--- src/rtl/mem_bus_pkg.sv ---
// mem_bus_pkg: shared state encoding, bus widths and default error data for the memory bus arbiter
package mem_bus_pkg;
  typedef enum logic [1:0] {
    ST_IDLE = 2'd0,
    ST_BUSY = 2'd1,
    ST_DONE = 2'd2
  } state_t;
  localparam int ADDR_W = 32;
  localparam int DATA_W = 32;
  localparam logic [DATA_W-1:0] DEF_ERR_DATA = 32'hDEADBEEF;
endpackage

--- src/rtl/mem_bus_arbiter_rr_pick.sv ---
// rr_pick: combinational round-robin selector, first set req bit after last (modulo N)
module rr_pick #(
  parameter int N = 2,
  parameter int IDX_W = 1
) (
  input  logic [N-1:0]     req,
  input  logic [IDX_W-1:0] last,
  output logic             valid,
  output logic [IDX_W-1:0] idx
);
  assign valid = |req;
  always_comb begin
    idx = '0;
    for (int i = N; i >= 1; i--) begin
      int c;
      c = (int'(last) + i) % N;
      idx = req[c[IDX_W-1:0]] ? c[IDX_W-1:0] : idx;
    end
  end
endmodule

--- src/rtl/mem_bus_arbiter.sv ---
// mem_bus_arbiter: round-robin arbiter and single-transaction sequencer for the shared memory port
module mem_bus_arbiter
  import mem_bus_pkg::*;
#(
  parameter int NUM_MASTERS = 2,
  parameter int IDX_W = 1,
  parameter int TIMEOUT_CYCLES = 255,
  parameter logic [DATA_W-1:0] ERR_DATA = DEF_ERR_DATA
) (
  input  logic                          clk,
  input  logic                          rst_n,
  input  logic [NUM_MASTERS-1:0]        m_req,
  input  logic [NUM_MASTERS-1:0]        m_we,
  input  logic [NUM_MASTERS*ADDR_W-1:0] m_addr,
  input  logic [NUM_MASTERS*DATA_W-1:0] m_wdata,
  output logic [NUM_MASTERS-1:0]        m_ack,
  output logic                          m_err,
  output logic [DATA_W-1:0]             m_rdata,
  output logic [ADDR_W-1:0]             mem_addr,
  output logic [DATA_W-1:0]             mem_wdata,
  output logic                          mem_read,
  output logic                          mem_write,
  input  logic                          mem_ready,
  input  logic [DATA_W-1:0]             mem_rdata,
  output logic [IDX_W-1:0]              grant_idx,
  output logic                          busy
);
  state_t state;
  logic [IDX_W-1:0] rr_last, win;
  logic valid, sel_we, time_up;
  logic [ADDR_W-1:0] sel_addr;
  logic [DATA_W-1:0] sel_wdata;
  logic [31:0] cnt;
  logic [NUM_MASTERS-1:0] ack_vec;
  rr_pick #(.N(NUM_MASTERS), .IDX_W(IDX_W)) u_pick (
    .req(m_req),
    .last(rr_last),
    .valid(valid),
    .idx(win)
  );
  assign time_up = TIMEOUT_CYCLES != 0 && cnt == 32'(TIMEOUT_CYCLES - 1);
  always_comb begin
    sel_addr = '0;
    sel_wdata = '0;
    sel_we = 1'b0;
    ack_vec = '0;
    for (int i = 0; i < NUM_MASTERS; i++) begin
      sel_addr = IDX_W'(i) == win ? m_addr[ADDR_W*i +: ADDR_W] : sel_addr;
      sel_wdata = IDX_W'(i) == win ? m_wdata[DATA_W*i +: DATA_W] : sel_wdata;
      sel_we = IDX_W'(i) == win ? m_we[i] : sel_we;
      ack_vec[i] = IDX_W'(i) == grant_idx;
    end
  end
  always_ff @(posedge clk or negedge rst_n) begin
    if (!rst_n) begin
      state <= ST_IDLE;
      m_ack <= '0;
      m_err <= 1'b0;
      m_rdata <= '0;
      mem_addr <= '0;
      mem_wdata <= '0;
      mem_read <= 1'b0;
      mem_write <= 1'b0;
      grant_idx <= '0;
      busy <= 1'b0;
      rr_last <= IDX_W'(NUM_MASTERS - 1);
      cnt <= '0;
    end else begin
      case (state)
        ST_IDLE: if (valid) begin
          state <= ST_BUSY;
          mem_addr <= sel_addr;
          mem_wdata <= sel_wdata;
          mem_read <= !sel_we;
          mem_write <= sel_we;
          grant_idx <= win;
          rr_last <= win;
          busy <= 1'b1;
        end
        ST_BUSY: begin
          cnt <= mem_ready ? cnt : cnt + 32'd1;
          if (mem_ready || time_up) begin
            state <= ST_DONE;
            mem_read <= 1'b0;
            mem_write <= 1'b0;
            m_ack <= ack_vec;
            m_err <= !mem_ready;
            m_rdata <= mem_ready ? mem_rdata : ERR_DATA;
          end
        end
        ST_DONE: begin
          state <= ST_IDLE;
          m_ack <= '0;
          m_err <= 1'b0;
          cnt <= '0;
          busy <= 1'b0;
        end
        default: state <= ST_IDLE;
      endcase
    end
  end
endmodule

--- config.mk ---
export PLATFORM = asap7
export DESIGN_NAME = mem_bus_arbiter
export DESIGN_NICKNAME = d
export VERILOG_FILES = /design/src/rtl/mem_bus_pkg.sv /design/src/rtl/mem_bus_arbiter_rr_pick.sv /design/src/rtl/mem_bus_arbiter.sv
export SDC_FILE = /design/constraint.sdc
export NUM_CORES = 1
export LEC_CHECK = 0
export BUFFER_PORTS_ARGS = -buffer_cell BUFx2_ASAP7_75t_R
export CAP_MARGIN = 20
export CORE_ASPECT_RATIO = 0.7
export CORE_UTILIZATION = 54
export CORNER = TC
export DETAILED_ROUTE_END_ITERATION = 6
export MAX_ROUTING_LAYER = M5
export PLACE_DENSITY = 0.84
export RECOVER_POWER = 100
export SYNTH_ARGS = -nofsm -noshare
export SYNTH_HDL_FRONTEND = slang
export SYNTH_SLANG_ARGS = --single-unit
--- constraint.sdc ---
# times in ps, capacitances in fF
create_clock -name clk -period 383 [get_ports clk]
set_input_delay 19.15 -clock clk [delete_from_list [all_inputs] [get_ports clk]]
set_output_delay 19.15 -clock clk [all_outputs]
set_load 2 [all_outputs]
==> impl_metrics.env, run 1 <==
export IMPL_drc=0
export IMPL_cts_root_buffer="BUFx4"
export IMPL_layout_drive_gt1_share=0.502
export IMPL_path_cells="BUFx2 -> AND2x2 -> OAI21x1 -> BUFx6f -> OR3x1 -> BUFx2 -> OA21x2"
export IMPL_start_kind="register"
export IMPL_r2r_end="mem_addr[13]"
export IMPL_postCtsSetupRepairBufs=0
export IMPL_grt_pass1_wl_um=5050
export IMPL_place_inst=1351
export IMPL_slowest_stage="BUFx2"
export IMPL_power_density_mw_per_mm2=15000
export IMPL_vias=10873
export IMPL_synth_ff_type="DFFASRHQNx1"
export IMPL_fmax_ghz=2.87
export IMPL_pin_count=270
export IMPL_path_clk_slew_ps=17
export IMPL_clk_latency_ps=85
export IMPL_grt_max_degree=66
export IMPL_first_global_vias=10000
export IMPL_firstDrtPassIters=4
export IMPL_nets=1633
export IMPL_worst_setup_path_type="register to register"
export IMPL_path_max_fanout=64
export IMPL_r2r_start="state[1]"
export IMPL_port_buffers=269
export IMPL_p_leak_nw=120
export IMPL_max_slew_margin=0.164
export IMPL_cp_arrival_ps=413
export IMPL_worstHoldEndpoint="m_rdata[12]"
export IMPL_fillers=976
export IMPL_dp_hpwl_um=2120
export IMPL_yosysUniqueCellTypes=36
export IMPL_synth_top_area_share=0.436
export IMPL_cts_sink_count=138
export IMPL_min_from="mem_rdata[12]"
export IMPL_min_period_ps=348
export IMPL_slew_viol_final=0
export IMPL_wirelength_um=3210
export IMPL_netlist_instances=899
export IMPL_hold_viol=0
export IMPL_tritoncts="built"
export IMPL_grt_overflow_total=0
export IMPL_setup_viol=0
export IMPL_drv_cap=0
export IMPL_area_growth_pct=36.6
export IMPL_h_tree_depth=4
export IMPL_grt_usage=0.178
export IMPL_cts_hold_fix_buffers=182
export IMPL_syn_area_sq_um=120
export IMPL_max_stage_delay_ps=61
export IMPL_whs_path_depth=6
export IMPL_drt_iter0_drc=295
export IMPL_reg2reg_slack_ps=35
export IMPL_fin_cells=1569
export IMPL_min_path_type="primary input to register"
export IMPL_tns_ps=0
export IMPL_fin_skew_ps=5.37
export IMPL_synth_area_leaders="DFFASRHQNx1, AND2x2, OR3x1"
export IMPL_yosysTopAreaCell="DFFASRHQNx1"
export IMPL_cts_resized=0
export IMPL_post_drt_wl_per_cell_um=2.04
export IMPL_power_mw=2.46
export IMPL_reg2regPathDepth=7
export IMPL_clockBufferDepth=2
export IMPL_diodes=0
export IMPL_die_h_um=14.5
export IMPL_numCtsBuffers=17
export IMPL_fin_ws_ps=35.0
export IMPL_worst_slew_pin_slew_ps=267
export IMPL_die_w_um=19.8
export IMPL_rows=45
export IMPL_status="complete, no violations"
export IMPL_ys_seq_elements=138
export IMPL_initial_core_util=0.556
export IMPL_required_ps=448
export IMPL_end_kind="register"
export IMPL_finalWeightedCongestion=0.645
export IMPL_viasPerCell=6.93
export IMPL_synth_avg_cell_area_sq_um=0.134
export IMPL_synthArstFlopShare=1.00
export IMPL_die_area_sq_um=287
export IMPL_rsz0062_at_grt="no"
export IMPL_synth_yosys_seq_area_share=0.436
export IMPL_timing_final_crit_share=0.909
export IMPL_core_sq_um=216
export IMPL_path_common_cell="BUFx2"
export IMPL_pre_cts_ws_ps=59.2
export IMPL_yosysWarnings=1
export IMPL_ant_nets=0
export IMPL_vdd_drop_max_mv=6.11
==> how the worst max path moves through the flow <==
stage | from | endpoint | slack (ps) | depth (start not counted)
after floorplan | cnt[10] | cnt[21] | 78 | 5
after global placement | state[0] | cnt[5] | 62 | 5
after detailed placement | cnt[1] | cnt[13] | 59 | 6
after CTS | state[0] | cnt[5] | 53 | 5
after global routing | state[0] | cnt[21] | 24 | 5
final | state[1] | mem_addr[13] | 35 | 7
==> power by group <==
group	switching [mW]	internal [mW]	total, mW
sequential	0.0900	0.658	0.748
combinational	0.672	0.630	1.30
clock	0.186	0.226	0.413
==> through the flow <==
stage / cell area (sq um) / util / hold slack, ps
5_1_grt: 164 / 0.760 / 0.101
3_5_place_dp: 146 / 0.675 / 49.2
2_1_floorplan: 126 / - / -7.52
6_report: 164 / 0.760 / 1.85
3_3_place_gp: 146 / 0.675 / 48.9
4_1_cts: 164 / 0.759 / 0.0637
==> logic make-up after synthesis <==
kind of cell | after synthesis | share of synthesized area
XOR/XNOR | 3 | 0.00401
AND/OR/NAND/NOR | 363 | 0.278
AO/OA/AOI/OAI | 211 | 0.199
buffers and inverters | 183 | 0.0827
other | 1 | 0.000364
flip-flops | 138 | 0.436
==> registers in the layout, summed over array words and instances, names as in the netlist <==
name       count
busy           1
cnt           32
grant_idx      1
m_ack          2
m_err          1
m_rdata       32
mem_addr      32
mem_read       1
mem_wdata     32
mem_write      1
rr_last        1
state          2
==> per-layer routing <==
| metal | global-route usage | wire length [um] | vias up |
|---|---|---|---|
| M4 | 0.0566 | 495 | 188 |
| M6 | - | 0 | 0 |
| M1 | - | - | 4007 |
| M7 | - | 0 | - |
| M2 | 0.315 | 1050 | 5709 |
| M5 | 0.0509 | 184 | 0 |
| M3 | 0.254 | 1480 | 969 |
==> synth_stat cells, drive strengths merged (2+ instances only) <==
cell type	n
DFFASRHQN	138
AND2	136
INV	123
OR3	87
OA21	71
BUF	60
AO21	42
NOR2	39
AND4	34
OAI21	34
AOI21	28
AND3	22
OR4	14
AOI211	9
NAND2	9
OA211	9
AO22	8
OR2	7
OR5	6
AO211	5
NOR3	4
NAND3	3
AND5	2
AO31	2
XNOR2	2
==> worst max-delay path: cells and delay by family, from the launching register on <==
family / cells / cell delay [ps]
buffers and inverters: 3 / 120
and+or+nand+nor: 2 / 78
AOI/OAI and AO/OA: 2 / 36
DFF: 1 / 61
==> cell type report <==
class	instances	area (sq um)	share of cell area
Tap cell	90	2.62	0.0160
Clock inverter	12	1.09	0.00667
Timing Repair Buffer	471	34.9	0.213
Clock buffer	20	3.92	0.0239
Multi-Input combinational cell	577	57.7	0.352
Tie cell	138	6.04	0.0368
Inverter	123	5.38	0.0328
Sequential cell	138	52.3	0.319
==> placed cells by master (no fill, tap or decap), drive strengths merged, types with 9 or more instances in the layout <==
cell       synthesis  routed
DFFASRHQN        138     138
BUF               60     491
AND3              22      22
INV              123     135
AOI21             28      28
NOR2              39      39
OR3               87      87
AND4              34      34
OR4               14      14
TIEHI              1     138
OA21              71      71
AO21              42      42
OAI21             34      34
OA211              9       9
AND2             136     136
AOI211             9       9
NAND2              9       9
Note: power is estimated with default switching activity, not from simulation.
==> run 2, diff against run 1 <==
--- a/config.mk
+++ b/config.mk
@@ -5,9 +5,10 @@
 export SDC_FILE = /design/constraint.sdc
 export NUM_CORES = 1
 export LEC_CHECK = 0
+export ABC_CLOCK_PERIOD_IN_PS = 383
 export BUFFER_PORTS_ARGS = -buffer_cell BUFx2_ASAP7_75t_R
 export CAP_MARGIN = 20
-export CORE_ASPECT_RATIO = 0.7
+export CORE_ASPECT_RATIO = 1.1
 export CORE_UTILIZATION = 54
 export CORNER = TC
 export DETAILED_ROUTE_END_ITERATION = 6
==> run 2 against run 1 <==
Compared with the run above:
- hold slack improved by 1.5 ps
- sequential cell count unchanged
- count of clock-buffer cells in the layout unchanged
- critical endpoint is now mem_wdata[2]
==> impl_metrics.env, run 2 (synthesis gave the netlist of run 1 again) <==
export IMPL_min_path_type="primary input to register"
export IMPL_ant_nets=0
export IMPL_cp_arrival_ps=409
export IMPL_dp_hpwl_um=2120
export IMPL_max_stage_delay_ps=101
export IMPL_top_layer="M5"
export IMPL_viasPerCell=6.71
export IMPL_power_mw=2.45
export IMPL_die_area_sq_um=286
export IMPL_numCtsBuffers=17
export IMPL_final_cell_mix="BUFx2, DFFASRHQNx1, TIEHIx1"
export IMPL_initial_core_util=0.551
export IMPL_tritoncts="built"
export IMPL_p_sw_frac=0.384
export IMPL_worst_setup_path_type="register to register"
export IMPL_fmax_ghz=2.88
export IMPL_p_int_mw=1.51
export IMPL_reg2reg_slack_ps=36
export IMPL_rows=57
export IMPL_firstDrtPassIters=4
export IMPL_cts_root_buffer="BUFx4"
export IMPL_layout_drive_gt1_share=0.497
export IMPL_p_switching_mw=0.942
export IMPL_final_common_cell="BUFx2"
export IMPL_post_drt_wl_per_cell_um=1.98
export IMPL_first_global_vias=9984
export IMPL_path_buf_inv=2
export IMPL_h_tree_depth=4
export IMPL_start_kind="register"
export IMPL_m2_length_um=950
export IMPL_end_kind="register"
export IMPL_grt_usage=0.173
export IMPL_slowest_stage="BUFx2"
export IMPL_wirelength_um=3120
export IMPL_path_max_fanout=65
export IMPL_r2r_start="rr_last"
export IMPL_clk_latency_ps=84
export IMPL_m3_length_um=1590
export IMPL_finalWeightedCongestion=0.640
export IMPL_clockBufferDepth=2
export IMPL_status="complete, no violations"
export IMPL_p_leak_nw=119
export IMPL_seq_power_share=0.305
export IMPL_required_ps=445
export IMPL_slew_viol_final=0
export IMPL_pin_count=270
export IMPL_path_clk_slew_ps=16
export IMPL_power_frac_clock=0.165
export IMPL_grt_pass1_wl_um=4930
export IMPL_path_common_cell="BUFx2"
export IMPL_worst_slew_pin_slew_ps=277
export IMPL_path_cells="OAI21x1 -> BUFx2 -> AND2x2 -> OR3x1 -> BUFx2 -> OA21x2"
export IMPL_setup_viol=0
export IMPL_timing_final_crit_share=0.905
export IMPL_rsz0062_at_grt="no"
export IMPL_drc=0
export IMPL_die_h_um=17.6
export IMPL_area_growth_pct=36.8
export IMPL_crit_family="buffers and inverters"
export IMPL_reg2regPathDepth=6
export IMPL_vias=10606
export IMPL_cts_sink_count=138
export IMPL_min_from="mem_rdata[13]"
export IMPL_nets=1621
export IMPL_worstHoldEndpoint="m_rdata[13]"
export IMPL_tns_ps=0
export IMPL_r2r_end="mem_wdata[2]"
export IMPL_vdd_drop_max_mv=5.45
export IMPL_power_density_mw_per_mm2=14900
export IMPL_route_m4_wl_um=410
export IMPL_max_slew_margin=0.135
export IMPL_drt_iter0_drc=251
export IMPL_min_period_ps=347
export IMPL_fin_skew_ps=5.87
export IMPL_core_sq_um=218
export IMPL_drv_cap=0
export IMPL_hold_viol=0
export IMPL_port_buffers=269
export IMPL_p_comb_frac=0.530
export IMPL_die_w_um=16.2
export IMPL_grt_max_degree=66
export IMPL_whs_path_depth=6
export IMPL_diodes=0
export IMPL_grt_overflow_total=0
[run 2: what timing repair did]
action / 4_1_cts / 5_1_grt
hold buffers: 163 / 8
setup buffers: 0 / 0
endpoints found under the hold margin: 155 / 6
[run 2: cell type report]
| cell class | count | area (sq um) |
|---|---|---|
| timing repair buffer | 459 | 34.1 |
| multi-input combinational | 577 | 57.7 |
| sequential | 138 | 52.3 |
| clock buffer | 20 | 3.85 |
| fill | 974 | 53.6 |
| clock inverter | 11 | 1.46 |
| tie | 138 | 6.04 |
| inverter | 123 | 5.38 |
| tap | 114 | 3.32 |
[run 2: power by group through the flow]
| stage | Sequential [mW] | Clock [mW] | Combinational, mW |
|---|---|---|---|
| after floorplan | 0.739 | 0 | 0.913 |
| after global routing | 0.755 | 0.420 | 1.35 |
| after CTS | 0.746 | 0.406 | 1.29 |
| after global placement | 0.751 | 0 | 1.20 |
| after detailed placement | 0.753 | 0 | 1.21 |
| final | 0.747 | 0.405 | 1.30 |
[run 2: through the flow]
stage               utilization  worst slack, ps  instances  hold slack [ps]  cell area [sq um]
floorplan                     -             78.4       1036            -7.52                126
global route              0.754             29.9       1580            0.110                164
global placement          0.673             70.7       1378             46.0                147
CTS                       0.753             60.6       1572           0.0320                164
finish                    0.754             36.2       1580             3.30                164
detailed placement        0.673             66.7       1378             48.9                147
[run 2: layer usage]
layer  track usage  vias to the layer above
M1               -                     3982
M2           0.286                     5541
M3           0.281                      884
M4          0.0367                      199
M5          0.0464                        0
M6               -                        0
M7               -                        -
[run 2: how the worst max path moves through the flow]
stage                 start       endpoint  slack [ps]  cells after the start
floorplan           cnt[10]        cnt[21]          78                      5
global placement     cnt[5]        cnt[21]          71                      5
detailed placement   cnt[5]        cnt[21]          67                      5
CTS                  cnt[5]        cnt[21]          61                      5
global route        rr_last  mem_wdata[29]          30                      6
finish              rr_last   mem_wdata[2]          36                      6
[run 2: tightest hold or removal path, stage by stage]
cell     delay [ps]
BUFx2            15
BUFx2            17
AND4x1           17
AOI21x1           9
OAI21x1           7
AO21x1           17
